`config.mk`:
```
export PLATFORM = ihp-sg13g2
export DESIGN_NAME = ext_bus_bridge
export DESIGN_NICKNAME = d
export VERILOG_FILES = /design/src/rtl/ext_bus_bridge.sv
export SDC_FILE = /design/constraint.sdc
export NUM_CORES = 1
export LEC_CHECK = 0
export BUFFER_PORTS_ARGS = -buffer_cell sg13g2_buf_4
export CAP_MARGIN = 20
export CELL_PAD_IN_SITES_DETAIL_PLACEMENT = 0
export CELL_PAD_IN_SITES_GLOBAL_PLACEMENT = 2
export CORE_ASPECT_RATIO = 0.6
export CORE_MARGIN = 30
export CORE_UTILIZATION = 41
export CTS_CLUSTER_SIZE = 8
export DETAILED_ROUTE_END_ITERATION = 8
export PLACE_DENSITY = 0.86
export SYNTH_ARGS = -nofsm -noshare
export SYNTH_HDL_FRONTEND = slang
export SYNTH_SLANG_ARGS = --single-unit
```
`constraint.sdc`:
```
create_clock -name clk -period 2.4 [get_ports clk]
set_input_delay 0 -clock clk [delete_from_list [all_inputs] [get_ports clk]]
set_output_delay 0 -clock clk [all_outputs]
set_load 0.1 [all_outputs]
```
`src/rtl/ext_bus_bridge.sv`:
```
`default_nettype none
// ============================================================================
// Module      : ext_bus_bridge
// Description : Bridges one wide core word request (ADDR_W address, DATA_W
//               data) onto a narrow multiplexed external memory bus. Each
//               request becomes address slices strobed with ALE, followed by
//               BUS_W-wide data beats qualified by active-low WE_n / OE_n.
//               The external memory is BUS_W wide and addressed by
//               EXT_W = ADDR_W + log2(DATA_W/BUS_W) bits; beat b of a word
//               targets external address {addr, b}.
// Ports       : clk, rst (async, active low)
//               core side : req_valid, req_ready, req_we, req_addr, req_wdata,
//                           rsp_valid, rsp_rdata, rsp_err
//               pin side  : bus_out, bus_ale, bus_aph, bus_we_n, bus_oe_n,
//                           bus_din, bus_rdy
// Options     : `define EXT_BUS_READY_EN to let bus_rdy stretch data beats,
//               with a TIMEOUT abort that reports through rsp_err. Without
//               it bus_rdy is ignored and rsp_err is tied low.
// Revision    : 1.0  initial release
// ============================================================================
module ext_bus_bridge #(
    parameter int ADDR_W      = 13,
    parameter int DATA_W      = 8,
    parameter int BUS_W       = 4,
    parameter int PIN_W       = 7,
    parameter int WAIT_CYCLES = 1,
    parameter int TIMEOUT     = 15,
    localparam int c_N_BEAT     = DATA_W / BUS_W,
    localparam int c_BEAT_IDX_W = $clog2(c_N_BEAT),
    localparam int c_EXT_W      = ADDR_W + c_BEAT_IDX_W,
    localparam int c_N_APH      = (c_EXT_W + PIN_W - 1) / PIN_W,
    localparam int c_APH_W      = (c_N_APH > 1) ? $clog2(c_N_APH) : 1
) (
    input  logic               clk,
    input  logic               rst,
    input  logic               req_valid,
    output logic               req_ready,
    input  logic               req_we,
    input  logic [ADDR_W-1:0]  req_addr,
    input  logic [DATA_W-1:0]  req_wdata,
    output logic               rsp_valid,
    output logic [DATA_W-1:0]  rsp_rdata,
    output logic               rsp_err,
    output logic [PIN_W-1:0]   bus_out,
    output logic               bus_ale,
    output logic [c_APH_W-1:0] bus_aph,
    output logic               bus_we_n,
    output logic               bus_oe_n,
    input  logic [BUS_W-1:0]   bus_din,
    input  logic               bus_rdy
);

    localparam int c_BEAT_W = (c_BEAT_IDX_W > 0) ? c_BEAT_IDX_W : 1;
    localparam int c_PAD_W  = c_N_APH * PIN_W;

    typedef enum logic [2:0] {
        S_IDLE = 3'd0,
        S_ADDR = 3'd1,
        S_WR   = 3'd2,
        S_RD   = 3'd3,
        S_DONE = 3'd4
    } state_t;

    state_t              r_state, w_state_nxt;
    logic [c_APH_W-1:0]  r_aph, w_aph_nxt;
    logic [c_BEAT_W-1:0] r_beat, w_beat_nxt;
    logic [3:0]          r_hold, w_hold_nxt;
    logic [ADDR_W-1:0]   r_addr, w_addr_nxt;
    logic                r_we, w_we_nxt;
    logic [DATA_W-1:0]   r_wdata, w_wdata_nxt;
    logic [DATA_W-1:0]   r_acc, w_acc_nxt;
    logic [DATA_W-1:0]   w_rdata_nxt;
    logic                w_beat_end;

    logic [c_EXT_W-1:0]  w_ext;
    logic [c_PAD_W-1:0]  w_ext_pad;
    logic [PIN_W-1:0]    w_out_nxt;
    logic                w_ale_nxt, w_we_n_nxt, w_oe_n_nxt, w_valid_nxt, w_ready_nxt;

`ifdef EXT_BUS_READY_EN
    localparam int c_TMO_W = (TIMEOUT > 1) ? $clog2(TIMEOUT + 1) : 1;
    logic [c_TMO_W-1:0]  r_tmo, w_tmo_nxt;
    logic                w_err_nxt;
`else
    logic w_unused_rdy;
    assign w_unused_rdy = bus_rdy;
`endif

    // ------------------------------------------------------------------
    // State register; all pin outputs are registered from next-state values
    // so strobes never glitch and reset drops them asynchronously.
    // ------------------------------------------------------------------
    always_ff @(posedge clk or negedge rst) begin
        if (!rst) begin
            r_state   <= S_IDLE;
            r_aph     <= '0;
            r_beat    <= '0;
            r_hold    <= '0;
            r_addr    <= '0;
            r_we      <= 1'b0;
            r_wdata   <= '0;
            r_acc     <= '0;
            req_ready <= 1'b1;
            rsp_valid <= 1'b0;
            rsp_rdata <= '0;
            bus_out   <= '0;
            bus_ale   <= 1'b0;
            bus_aph   <= '0;
            bus_we_n  <= 1'b1;
            bus_oe_n  <= 1'b1;
        end else begin
            r_state   <= w_state_nxt;
            r_aph     <= w_aph_nxt;
            r_beat    <= w_beat_nxt;
            r_hold    <= w_hold_nxt;
            r_addr    <= w_addr_nxt;
            r_we      <= w_we_nxt;
            r_wdata   <= w_wdata_nxt;
            r_acc     <= w_acc_nxt;
            req_ready <= w_ready_nxt;
            rsp_valid <= w_valid_nxt;
            rsp_rdata <= w_rdata_nxt;
            bus_out   <= w_out_nxt;
            bus_ale   <= w_ale_nxt;
            bus_aph   <= w_aph_nxt;
            bus_we_n  <= w_we_n_nxt;
            bus_oe_n  <= w_oe_n_nxt;
        end
    end

`ifdef EXT_BUS_READY_EN
    always_ff @(posedge clk or negedge rst) begin
        if (!rst) begin
            r_tmo   <= '0;
            rsp_err <= 1'b0;
        end else begin
            r_tmo   <= w_tmo_nxt;
            rsp_err <= w_err_nxt;
        end
    end
`else
    assign rsp_err = 1'b0;
`endif

    // ------------------------------------------------------------------
    // Next-state logic
    // ------------------------------------------------------------------
    always_comb begin
        w_state_nxt = r_state;
        w_aph_nxt   = r_aph;
        w_beat_nxt  = r_beat;
        w_hold_nxt  = r_hold;
        w_addr_nxt  = r_addr;
        w_we_nxt    = r_we;
        w_wdata_nxt = r_wdata;
        w_acc_nxt   = r_acc;
        w_rdata_nxt = rsp_rdata;
        w_beat_end  = 1'b0;
`ifdef EXT_BUS_READY_EN
        w_tmo_nxt   = r_tmo;
        w_err_nxt   = 1'b0;
`endif
        case (r_state)
            S_IDLE: begin
                if (req_valid) begin
                    w_addr_nxt  = req_addr;
                    w_we_nxt    = req_we;
                    w_wdata_nxt = req_wdata;
                    w_acc_nxt   = '0;
                    w_beat_nxt  = '0;
                    w_aph_nxt   = c_APH_W'(c_N_APH - 1);
                    w_state_nxt = S_ADDR;
                end
            end
            S_ADDR: begin
                if (r_aph == '0) begin
                    w_state_nxt = r_we ? S_WR : S_RD;
                    w_hold_nxt  = 4'(WAIT_CYCLES);
                end else begin
                    w_aph_nxt = r_aph - 1'b1;
                end
            end
            S_WR, S_RD: begin
                if (r_hold != '0) begin
                    w_hold_nxt = r_hold - 1'b1;
                end else begin
`ifdef EXT_BUS_READY_EN
                    // Ready is only consulted once the fixed hold has elapsed;
                    // every low cycle from then on stretches the beat.
                    if (!bus_rdy) begin
                        if (r_tmo == c_TMO_W'(TIMEOUT - 1)) begin
                            w_tmo_nxt   = '0;
                            w_err_nxt   = 1'b1;
                            w_state_nxt = S_DONE;
                        end else begin
                            w_tmo_nxt = r_tmo + 1'b1;
                        end
                    end else begin
                        w_tmo_nxt  = '0;
                        w_beat_end = 1'b1;
                    end
`else
                    w_beat_end = 1'b1;
`endif
                end
            end
            S_DONE: begin
                w_state_nxt = S_IDLE;
            end
            default: begin
                w_state_nxt = S_IDLE;
            end
        endcase

        if (w_beat_end) begin
            if (r_state == S_RD) begin
                w_acc_nxt[int'(r_beat)*BUS_W +: BUS_W] = bus_din;
            end
            if (r_beat == c_BEAT_W'(c_N_BEAT - 1)) begin
                w_state_nxt = S_DONE;
            end else begin
                // Upper address slices are still latched externally; only
                // the slice holding the beat index needs refreshing.
                w_beat_nxt  = r_beat + 1'b1;
                w_aph_nxt   = '0;
                w_state_nxt = S_ADDR;
            end
        end

        // Reads publish the accumulated word on entry to DONE (including a
        // timeout abort); writes leave the previous read data in place.
        if (w_state_nxt == S_DONE && !r_we) begin
            w_rdata_nxt = w_acc_nxt;
        end
    end

    // External address of the upcoming cycle: {word address, beat index}.
    generate
        if (c_BEAT_IDX_W > 0) begin : g_ext_beat
            assign w_ext = {w_addr_nxt, w_beat_nxt[c_BEAT_IDX_W-1:0]};
        end else begin : g_ext_word
            assign w_ext = w_addr_nxt;
        end
    endgenerate

    // ------------------------------------------------------------------
    // Pin values for the upcoming cycle
    // ------------------------------------------------------------------
    always_comb begin
        w_ext_pad                = '0;
        w_ext_pad[c_EXT_W-1:0]   = w_ext;
        w_out_nxt                = '0;
        w_ale_nxt                = 1'b0;
        w_we_n_nxt               = 1'b1;
        w_oe_n_nxt               = 1'b1;
        w_valid_nxt              = 1'b0;
        w_ready_nxt              = 1'b0;
        case (w_state_nxt)
            S_IDLE: w_ready_nxt = 1'b1;
            S_ADDR: begin
                w_ale_nxt = 1'b1;
                w_out_nxt = w_ext_pad[int'(w_aph_nxt)*PIN_W +: PIN_W];
            end
            S_WR: begin
                w_we_n_nxt             = 1'b0;
                w_out_nxt[BUS_W-1:0]   = w_wdata_nxt[int'(w_beat_nxt)*BUS_W +: BUS_W];
            end
            S_RD:    w_oe_n_nxt  = 1'b0;
            S_DONE:  w_valid_nxt = 1'b1;
            default: w_ready_nxt = 1'b0;
        endcase
    end

endmodule
`default_nettype wire

```
## Word-level counts from Yosys, hierarchy flattened

Cells that the tools add are included.

| storage, ports and cells | value |
|---|---|
| input bits | 30 |
| word-level logic and storage cells | 78 |
| output and inout bits | 22 |
| register bits after elaboration | 59 |

| operators by class | value |
|---|---|
| reductions and logical operators | 9 |
| multipliers | 1 |
| multiplexer cells | 36 |
| add/sub/neg operators | 4 |
| equality and inequality tests | 9 |
| shift operators | 4 |

Operator list:

| cell | count |
|---|---|
| two-way mux 8 bit | 6 |
| negation 3 -> 33 bit | 1 |
| variable shift 4 x 33 -> 8 bit, first input constant | 1 |
| indexed part select 4 x 33 -> 8 bit | 1 |
| two-way mux 13 bit | 2 |
| two-way mux 1 bit | 16 |
| one-hot mux 4 bit (2 select lines) | 2 |
| two-way mux 3 bit | 5 |
| indexed part select 14 x 5 -> 7 bit | 1 |
| equality test 3 x 2 -> 1 bit, second input constant | 4 |
| one-hot mux 3 bit (3 select lines) | 1 |
| bitwise mux 8 bit | 1 |
| two-way mux 4 bit | 2 |
| indexed part select 8 x 4 -> 4 bit | 1 |
| equality test 3 x 1 -> 1 bit, second input constant | 2 |
| logical NOT 3 bit | 2 |
| multiplier 1 x 3 -> 4 bit, second input constant | 1 |
| inequality test 2 bit, second input constant | 2 |
| nonzero test 4 bit | 1 |
| subtractor 4 x 1 -> 4 bit, second input constant | 1 |
| equality test 3 bit, second input constant | 1 |
| AND reduction 3 bit | 1 |
| one-hot mux 1 bit (2 select lines) | 1 |
| AND reduction 2 bit | 1 |
| 6 further kinds | 6 |

## Depth between registers and ports, before layout

Gate-level depths: netlist of the first run.

| depth | value |
|---|---|
| word-level depth | 8 |
| mapped depth | 6 |

## Least setup slack after synthesis of the first run

OpenSTA, ideal clock, no wires.

| path | value |
|---|---|
| path kind | reg-to-reg |
| from | reg r_state[2] |
| to | reg rsp_rdata[4] |
| buffers on the path | 1 |
| slack | 931 ps |
| data arrival time | 1,343 ps |
| data required time | 2,274 ps |
| clock period less this slack | 1,469 ps |
| cell stages (with the launch flop) | 7 |
| path through | dfrbpq_1 nand2b_2 nor3_2 and4_1 buf_2 mux2_1 mux2_1 |

| between the ends | value |
|---|---|
| elaborated cells on any way between the ends | 16 |
| classes of those cells | 4 x eq/ne; 9 x mux; 3 x reduce/logical |

RTL lines:

| item | line | text |
|---|---|---|
| start: declaration | 64 | `state_t r_state, w_state_nxt;` |
| start signal: assignment | 112 | `r_state <= w_state_nxt;` |
| logical NOT 3 bit | 163 | `case (r_state)` |
| two-way mux 8 bit | 163 |  |
| bitwise mux 8 bit | 217 | `w_acc_nxt[int'(r_beat)*BUS_W +: BUS_W] = bus_din;` |
| two-way mux 8 bit | 216 | `if (r_state == S_RD) begin` |
| two-way mux 8 bit * | 215 | `if (w_beat_end) begin` |
| via w_acc_nxt[4] | 71 | `logic [DATA_W-1:0] r_acc, w_acc_nxt;` |
| end signal: assignment | 122 | `rsp_rdata <= w_rdata_nxt;` |
| end: declaration | 42 | `output logic [DATA_W-1:0] rsp_rdata,` |

Mark *: on every way through the listed nets, which the timed path passes. The rest lies on a longest branch.
A chain may end at the register's enable or synchronous reset.

## Worst setup path in the final report of the first run

| path | value |
|---|---|
| from | reg r_state[1] |
| to | reg bus_out[3] |

| between the ends | value |
|---|---|
| elaborated cells on any way between the ends | 24 |
| classes of those cells | 1 x mul; 5 x eq/ne; 2 x shift; 14 x mux; 2 x reduce/logical |

RTL lines:

| item | line | text |
|---|---|---|
| logical NOT 3 bit | 163 |  |
| two-way mux 13 bit | 163 |  |
| via w_addr_nxt[2] | 68 | `logic [ADDR_W-1:0] r_addr, w_addr_nxt;` |
| indexed part select 14 x 5 -> 7 bit | 262 | `w_out_nxt = w_ext_pad[int'(w_aph_nxt)*PIN_W +: PIN_W];` |
| one-hot mux 4 bit (2 select lines) | 258 | `case (w_state_nxt)` |
| via w_out_nxt[3] | 77 | `logic [PIN_W-1:0] w_out_nxt;` |
| end signal: assignment | 123 | `bus_out <= w_out_nxt;` |
| end: declaration | 44 | `output logic [PIN_W-1:0] bus_out,` |

The timed path passes the listed nets, and every way through them passes these cells.

==> results.cfg, run 1 <==
[routing]
wl_metal2_um = 4420
vias = 1557
dr.pass1.iters = 4
drc_errors = 0
antenna_left = 0
drt_iter0_drc = 52
wl_metal4_um = 5
wl_metal3_um = 3410
wl_per_cell_um = 28.4
via_per_inst = 5.64
wl_um = 7830

[setup_path]
crit_path_cell_trace = nand2b_1 > nor3_2 > buf_1 > buf_1 > mux2_1 > nand3_1 > nand3_1
max_stage_delay_ns = 0.29
critPathLaunchType = flop
crit_path_end = bus_out[3]$_DFF_PN0_
crit_start = r_state[1]$_DFF_PN0_
cp.depth = 7
cp-end-kind = flop
arrival_ns = 1.62
worst-path-buf-inv = 2
rr_worst_depth = 7
crit_fanout = 7
required_ns = 2.52
slowest_stage = nor3_2
critPathTopFamily = simple AND/OR/NAND/NOR gates
reg2reg_from = r_state[1]$_DFF_PN0_
reg2reg_setup_slack_ns = 0.90
path_class = flop to flop
r2r-end = bus_out[3]$_DFF_PN0_

[sta]
max_clock_freq_mhz = 667
slew_headroom = 0.867
drv_slew = 0
rsz0062_at_grt = false
fin_worst_skew_ns = 0.00583
fin_crit_ns = 1.50
setup_viol = 0
finalHoldViolations = 0
setup_tns_ns = 0
drv_fanout = 0
worstMarginPinSlew_ns = 0.334
fin_crit_sh = 0.624

[clock_tree]
path_clk_slew_ns = 0.05
clk_latency_ns = 0.24
cts_setup_buffers = 0
numCtsBuffers = 9
clock-root-buffer = buf_4
h-tree-depth = 3
max-clock-path-buffers = 2
cts_tree = built
clock_sinks = 54

[cells_and_area]
fin_nets = 306
postLayoutCoreUtil = 0.561
final_cells = 276
final_area_um2 = 5570
diodes = 0
area_growth_pct = 30.1
drive_gt1_frac = 0.236

[flow_run]
maxCapViolations = 0

[power_and_ir_drop]
power_density_nw_per_um2 = 645
intPower_w = 0.00249
pwr-share-comb = 0.388
clkPwrFrac = 0.090
power.leakage_nw = 318
swShare = 0.308
ir_worst_vdd_v = 0.00523
total_power_w = 0.00360
p_switching_w = 0.00111
power_frac_seq = 0.523

[placement]
place_congestion = 0.483
port-buffer-count = 49
place_area_um2 = 4990
hpwlAfterDp_um = 6110
placed_cells_incl_taps = 238

[die]
core-area_um2 = 9940
die_x_um = 192
initial_core_util = 0.431
num_rows = 20
taps = 0
fp.dieH_um = 139
die_area_um2 = 26700
pin_count = 52

[grt]
grt_usage = 0.0413
grt_pass1_wl_um = 12000
antenna_found_initial = 0
globalRouteOverflowTotal = 0
first_global_vias = 1762
grt_max_degree = 9

[logic_synthesis]
syn_avg_cell_area_um2 = 23.2
yosys_warnings = 1
synthMuxAreaShare = 0.191
synth_simple_gate_area_share = 0.130
netlist_area_um2 = 4280
synth_cell_types = 29
synth_comb_area_leader = multiplexers
yosys.area_share.xor_xnor = 0
synth-seq-cells = 54
synth_cells = 185
synth_compound_area_frac = 0.0267
syn_nets = 215
ys_seq_area_frac = 0.618

[status]
status = finished, final reports clean

[min_path]
worstHoldPathCells = 4
hold_class = input port to flop
==> layout by cell type, fill, tap and decap left out, drive strengths merged, types with 2 or more instances in the layout <==
cell         count
nand2            8
mux2            45
nor3             6
and2            11
dlygate4sd3     27
a21o             4
nor2b            9
nand3            7
nor2             6
a21oi            2
dfrbpq          54
or3              2
a22oi            2
nor4             2
buf             71
nand2b           5
inv             10
==> sequential cells by signal (all words and copies together), names as in the netlist <==
register	flops
bus_ale	1
bus_we_n	1
r_aph	1
r_acc	8
r_state	3
bus_oe_n	1
r_addr	9
r_beat	1
r_we	1
rsp_rdata	8
req_ready	1
r_hold	4
r_wdata	8
bus_out	7
==> worst min-delay path, cell delays in order <==
cell and delay (ns):
buf_4 0.06, a21oi_1 0.06, or3_2 0.12, inv_1 0.03
==> kinds of logic after synthesis <==
logic type / count (synthesis)
other cells: 1
mux: 45
buf+inv: 17
compound gates: 10
flops: 54
simple gates: 58
==> metrics by stage <==
stage	setup slack [ns]	hold slack, ns
2_1_floorplan	0.931	0.0970
3_3_place_gp	0.912	0.185
3_5_place_dp	0.889	0.195
4_1_cts	0.862	0.0594
5_1_grt	0.743	0.0650
6_report	0.901	0.0666
==> power groups by stage <==
stage          logic [W]  clock network [W]  registers [W]
2_1_floorplan   0.000737                  0        0.00221
3_3_place_gp     0.00137                  0        0.00190
3_5_place_dp     0.00138                  0        0.00190
4_1_cts          0.00142           0.000332        0.00188
5_1_grt          0.00150           0.000360        0.00190
6_report         0.00139           0.000322        0.00188
==> per-layer routing <==
layer,global-route usage,vias to the layer above,share of wire
Metal4,0,0,0.00064
Metal5,0,-,0
Metal2,0.101,695,0.56
Metal1,-,858,-
Metal3,0.0675,4,0.44
==> worst min-delay path by stage <==
| stage | start | endpoint | slack [ns] |
|---|---|---|---|
| after floorplan | rst | bus_ale$_DFF_PN0_ | 0.1 |
| after global placement | req_addr[9] | bus_out[3]$_DFF_PN0_ | 0.18 |
| after detailed placement | rst | r_wdata[1]$_DFF_PN0_ | 0.20 |
| after CTS | req_valid | r_aph$_DFF_PN0_ | 0.06 |
| after global routing | req_valid | r_aph$_DFF_PN0_ | 0.07 |
| final | req_valid | r_aph$_DFF_PN0_ | 0.07 |
==> repair_timing <==
item | CTS | global route
endpoints found under the hold margin | 32 | 0
gates resized for setup | 0 | 0
hold buffers | 27 | 0
setup endpoints to repair | 0 | 0
==> area by class of cell <==
cell class              instances  area [um2]
inverters                       8        43.5
tie cells                       1        7.26
fillers                       507        4370
repair buffers                 89        1250
multi-input cells             113        1490
clock inverters                 2        10.9
clock buffers                   9         131
flip-flops and latches         54        2650
==> cell usage after synthesis <==
cell type,number,share of area
buf_1,3,0.0051
nor4_2,1,0.0051
nor4_1,1,0.0025
buf_4,4,0.014
and4_1,1,0.0034
buf_2,2,0.0042
nor2b_1,8,0.017
mux2_2,1,0.0047
a21oi_1,2,0.0042
nor2_1,6,0.010
nand3b_1,1,0.0030
a21o_1,4,0.012
nand3_1,7,0.015
nor3_2,2,0.0076
a221oi_1,1,0.0034
or3_2,1,0.0034
and2_1,11,0.023
o21ai_1,1,0.0021
or3_1,1,0.0030
nand2b_1,4,0.0085
dfrbpq_1,54,0.62
nand2b_2,1,0.0034
a22oi_1,2,0.0051
inv_1,8,0.010
nor3_1,4,0.0085
nor2b_2,1,0.0030
mux2_1,44,0.19
tielo,1,0.0017
nand2_1,8,0.014
No activity file was read; power rests on OpenSTA's default activity.
==> inputs of run 2 (changes only) <==
- ABC_AREA: default -> 1
- CORE_UTILIZATION: 41 -> 36
- PLACE_DENSITY: 0.86 -> 0.8
- clock period: 2.4 -> 1.4 ns (I/O delays scaled with it)
==> results.cfg, run 2 <==
[die]
core-area_um2 = 13000
num_rows = 23
die_x_um = 210
fp.dieH_um = 150
initial_core_util = 0.374
die_area_um2 = 31500
taps = 0
pin_count = 52

[grt]
grt_max_degree = 17
grt_usage = 0.0441
first_global_vias = 2344
globalRouteOverflowTotal = 0
grt_pass1_wl_um = 15200
antenna_found_initial = 0

[cells_and_area]
diodes = 0
fin_nets = 445
nFillCells = 721
multiInputGateArea_um2 = 1620
final_area_um2 = 6820
layout_commonest_cell = nand2_1
mostFrequentLayoutCells = nand2_1 (105), dfrbpq_1 (58), buf_4 (50), inv_1 (38), buf_1 (29)
seqCellArea_um2 = 2840
area_growth_pct = 40.1
largest-register = r_addr
drive_gt1_frac = 0.205
largest_reg_flops = 13

[sta]
setup_viol = 0
drv_fanout = 1
setup_tns_ns = 0
fin_worst_skew_ns = 0.0111
worstMarginPinSlew_ns = 0.259
fin_hold_ws_ns = 0.0153
fin_crit_ns = 1.25
drv_slew = 0
finalHoldViolations = 0
max_clock_freq_mhz = 799
slew_headroom = 0.897
rsz0062_at_grt = false
fin_crit_sh = 0.894

[setup_path]
path_class = flop to flop
crit_path_cell_trace = inv_2 > nor3_1 > nand2_1 > o21ai_1 > buf_1 > inv_2 > nand2_1 > nand2_1 > nand2_1 > nand2_1
max_stage_delay_ns = 0.21
worst-path-buf-inv = 3
critPathLaunchType = flop
critPathMostFrequentCell = nand2_1
slowest_stage = dfrbpq_1
r2r-end = bus_out[0]$_DFF_PN0_
cp.depth = 10
cp-end-kind = flop
arrival_ns = 1.41
required_ns = 1.56
reg2reg_setup_slack_ns = 0.15
reg2reg_from = r_state[1]$_DFF_PN0_
rr_worst_depth = 10
critPathTopFamily = simple AND/OR/NAND/NOR gates
crit_fanout = 6

[clock_tree]
numCtsBuffers = 17
h-tree-depth = 4
path_clk_slew_ns = 0.03
clk_latency_ns = 0.29
clock_sinks = 58
cts_tree = built
clock-root-buffer = buf_8
max-clock-path-buffers = 2

[power_and_ir_drop]
power.leakage_nw = 445
intPower_w = 0.00583
power_frac_seq = 0.407
total_power_w = 0.00845
swShare = 0.310
power_density_nw_per_um2 = 1240
ir_worst_vdd_v = 0.00758
clkPwrFrac = 0.277
p_switching_w = 0.00262
pwr-share-comb = 0.315

[routing]
vias = 2177
maxUsedRoutingLayer = Metal4
antenna_left = 0
wl_um = 9970
wl_metal4_um = 82
via_per_inst = 5.20
wl_per_cell_um = 23.8
drc_errors = 0
drt_iter0_drc = 78
dr.pass1.iters = 4
wl_metal2_um = 4690
wl_metal3_um = 5200

[logic_synthesis]
syn_nets = 327
synth_top_area_frac = 0.584
synth_most_common_cell = nand2_1
synth_cell_types = 22
yosys_warnings = 1
synth_common_cells = nand2_1 (105), dfrbpq_1 (58), inv_1 (32)
netlist_area_um2 = 4870
syn_avg_cell_area_um2 = 16.4
synth_top_area_cell = dfrbpq_1
synthTopCellsByArea = dfrbpq_1 (58%), nand2_1 (16%), nand3_1 (4.1%), inv_1 (3.6%), o21ai_1 (3.2%)
synth_ff_type = dfrbpq_1
ys_seq_area_frac = 0.584
synth-seq-cells = 58
synth_cells = 297

[flow_run]
maxCapViolations = 0

[min_path]
hold_class = input port to flop
hold_end = r_addr[9]$_DFF_PN0_
worstHoldStart = req_valid
worstHoldPathCells = 5

[placement]
place_area_um2 = 5610
hpwlAfterDp_um = 7670
place_congestion = 0.505
port-buffer-count = 49

[status]
violations = max-fanout violations
status = finished with violations
-- run 2: cell count changes after synthesis, sizes merged, moves of 4 or more --
cell / change
nor2: +11
inv: +28
a21o: -4
nand2b: -4
o21ai: +16
nand4: +8
mux2: -41
nand2: +101
dfrbpq: +4
nand3: +15
nor2b: -9
nor3: -4
-- run 2: cell families (layout without fill, tap and decap cells) --
family | after synthesis | count (layout) | share of synthesized area
flip-flops | 58 | 58 | 0.584
buffers and inverters | 44 | 166 | 0.0813
AO/OA/AOI/OAI | 23 | 23 | 0.0432
AND/OR/NAND/NOR | 167 | 167 | 0.275
other | 1 | 1 | 0.00149
multiplexers | 4 | 4 | 0.0149
-- run 2: layer usage --
metal,up-vias,GRT usage
Metal4,0,0
Metal2,935,0.0937
Metal5,-,0
Metal3,21,0.0837
Metal1,1221,-
-- run 2: worst max path at each step --
stage | from | end | slack [ns]
2_1_floorplan | r_state[2]$_DFF_PN0_ | bus_out[0]$_DFF_PN0_ | 0.07
3_3_place_gp | r_state[2]$_DFF_PN0_ | bus_out[5]$_DFF_PN0_ | 0.15
3_5_place_dp | r_state[2]$_DFF_PN0_ | bus_out[5]$_DFF_PN0_ | 0.14
4_1_cts | r_state[2]$_DFF_PN0_ | bus_out[5]$_DFF_PN0_ | 0.12
5_1_grt | r_state[0]$_DFF_PN0_ | bus_out[2]$_DFF_PN0_ | 0.02
6_report | r_state[1]$_DFF_PN0_ | bus_out[0]$_DFF_PN0_ | 0.15
-- run 2: final cells by class --
type	count	area share
Clock inverter	6	0.00479
Tie cell	1	0.00106
Multi-Input combinational cell	194	0.238
Inverter	36	0.0298
Clock buffer	17	0.110
Timing Repair Buffer	107	0.200
Sequential cell	58	0.416
-- run 2: stage by stage --
step	setup slack, ns	util	cells
final	0.149	0.524	419
after detailed placement	0.137	0.431	367
after global placement	0.149	0.431	367
after CTS	0.121	0.521	414
after floorplan	0.0748	-	297
after global routing	0.0191	0.524	419
-- run 2: tightest hold or removal path, delay by kind of cell --
kind / cells / cell delay, ns
and+or+nand+nor: 3 / 0.16
buffers and inverters: 2 / 0.10
-- run 2: power by group through the flow --
stage               Sequential (W)  Combinational [W]  Clock [W]
floorplan                  0.00404            0.00133          0
global placement           0.00346            0.00260          0
detailed placement         0.00347            0.00261          0
CTS                        0.00345            0.00267    0.00238
global route               0.00349            0.00295    0.00244
finish                     0.00344            0.00267    0.00234
-- run 2: repair_timing --
item,4_1_cts,5_1_grt
setup buffers,0,5
gates resized for setup,0,0
endpoints found under the hold margin,27,0
setup endpoints to repair,0,2
hold buffers,24,0
==> inputs of run 3 (changes only) <==
- CORE_MARGIN: 30 -> default
- GPL_TIMING_DRIVEN: default -> 0
==> results.cfg, run 3 (same netlist as run 2, synthesis figures left out) <==
[placement]
place_congestion = 0.467
place_area_um2 = 5710
port-buffer-count = 49
hpwlAfterDp_um = 7280
place_ws_ns = -0.459

[sta]
slew_headroom = 0.883
fin_worst_skew_ns = 0.00997
rsz0062_at_grt = false
finalHoldViolations = 0
setup_viol = 0
drv_fanout = 1
max_clock_freq_mhz = 762
fin_hold_ws_ns = 0.0191
fin_crit_sh = 0.937
fin_crit_ns = 1.31
drv_slew = 0
worstMarginPinSlew_ns = 0.292
worst_slack_ns = 0.0883

[routing]
dr.pass1.iters = 4
wl_metal3_um = 5310
via_per_inst = 5.30
drt_iter0_drc = 70
wl_metal4_um = 46
wl_metal2_um = 4770
vias = 2247
wl_um = 10100
wl_per_cell_um = 23.9
drc_errors = 0
antenna_left = 0

[grt]
grt_pass1_wl_um = 15800
globalRouteOverflowTotal = 0
antenna_found_initial = 0
grt_max_degree = 17
grt_usage = 0.0619
first_global_vias = 2490

[flow_run]
maxCapViolations = 0

[die]
initial_core_util = 0.374
taps = 0
core-area_um2 = 13000
die_x_um = 185
fp.dieH_um = 125
num_rows = 23
pin_count = 52
die_area_um2 = 23200

[clock_tree]
cts_tree = built
clock_sinks = 58
h-tree-depth = 4
max-clock-path-buffers = 2
numCtsBuffers = 17
clock-root-buffer = buf_8
path_clk_slew_ns = 0.03
clk_latency_ns = 0.29

[setup_path]
max_stage_delay_ns = 0.19
crit_path_cell_trace = nor2_2 > nand2_2 > buf_8 > buf_4 > buf_16 > buf_4 > buf_16 > buf_4 > o21ai_1 > nand2_1 > a21oi_1
rr_worst_depth = 11
slowest_stage = dfrbpq_1
arrival_ns = 1.47
path_class = flop to flop
critPathTopFamily = buffers and inverters
crit_path_end = bus_out[4]$_DFF_PN0_
cp.depth = 11
reg2reg_from = r_state[1]$_DFF_PN0_
critPathMostFrequentCell = buf_4
cp-end-kind = flop
r2r-end = bus_out[4]$_DFF_PN0_
crit_fanout = 8
worst-path-buf-inv = 6
required_ns = 1.56
crit_start = r_state[1]$_DFF_PN0_
reg2reg_setup_slack_ns = 0.09
critPathLaunchType = flop

[power_and_ir_drop]
ir_worst_vdd_v = 0.0130
total_power_w = 0.00866
power.leakage_nw = 434
power_density_nw_per_um2 = 1230

[cells_and_area]
nFillCells = 730
final_area_um2 = 7020
largest_reg_flops = 13
drive_gt1_frac = 0.236
fin_nets = 450
postLayoutCoreUtil = 0.539
multiInputGateArea_um2 = 1630
diodes = 0
area_growth_pct = 44.2
mostFrequentLayoutCells = nand2_1 (105), buf_4 (57), dfrbpq_1 (56), inv_1 (38), buf_1 (25)
layout_commonest_cell = nand2_1
largest-register = r_addr
seqCellArea_um2 = 2840

[status]
violations = max-fanout violations
status = finished with violations

[min_path]
hold_class = input port to flop
-- run 3: area by class of cell --
cell class	count	area share
plain buffers	8	0.0274
flip-flops and latches	58	0.405
clock inverters	6	0.00465
repair buffers	104	0.194
multi-input cells	194	0.232
tie cells	1	0.00103
clock buffers	17	0.107
inverters	36	0.0289
-- run 3: power by group --
group	switching (W)	internal, W
clock	0.000635	0.00172
combinational	0.00187	0.000985
sequential	0.000191	0.00327
-- run 3: worst min-delay path, cell delays in order --
cell,delay [ns]
buf_4,0.06
inv_1,0.04
nand4_1,0.06
and2_1,0.09
-- run 3: how the worst min path moves through the flow --
| stage | from | endpoint | slack, ns | depth (start not counted) |
|---|---|---|---|---|
| 2_1_floorplan | rst | bus_ale$_DFF_PN0_ | 0.1 | 0 |
| 3_3_place_gp | req_we | r_we$_DFFE_PN0P_ | 0.20 | 2 |
| 3_5_place_dp | req_wdata[0] | r_wdata[0]$_DFF_PN0_ | 0.20 | 3 |
| 4_1_cts | bus_din[1] | r_acc[1]$_DFF_PN0_ | 0.001 | 4 |
| 5_1_grt | bus_din[1] | r_acc[1]$_DFF_PN0_ | 0.02 | 4 |
| 6_report | bus_din[1] | r_acc[1]$_DFF_PN0_ | 0.02 | 4 |
-- run 3: what timing repair did --
item | CTS | global route
pin swaps | 3 | 6
gates resized for setup | 6 | 7
endpoints found under the setup margin | 40 | 17
setup buffers | 2 | 13
hold buffers | 22 | 0
hold endpoints to repair | 22 | 0
-- run 3: layer usage --
metal / global-route usage / share of wire
Metal2: 0.126 / 0.47
Metal3: 0.121 / 0.52
Metal4: 0 / 0.0045
Metal5: 0 / 0
-- run 3: per-stage QoR --
stage	cells	setup TNS [ns]
finish	424	0
global route	424	0
CTS	411	0
detailed placement	364	-8.41
global placement	346	0
floorplan	297	0
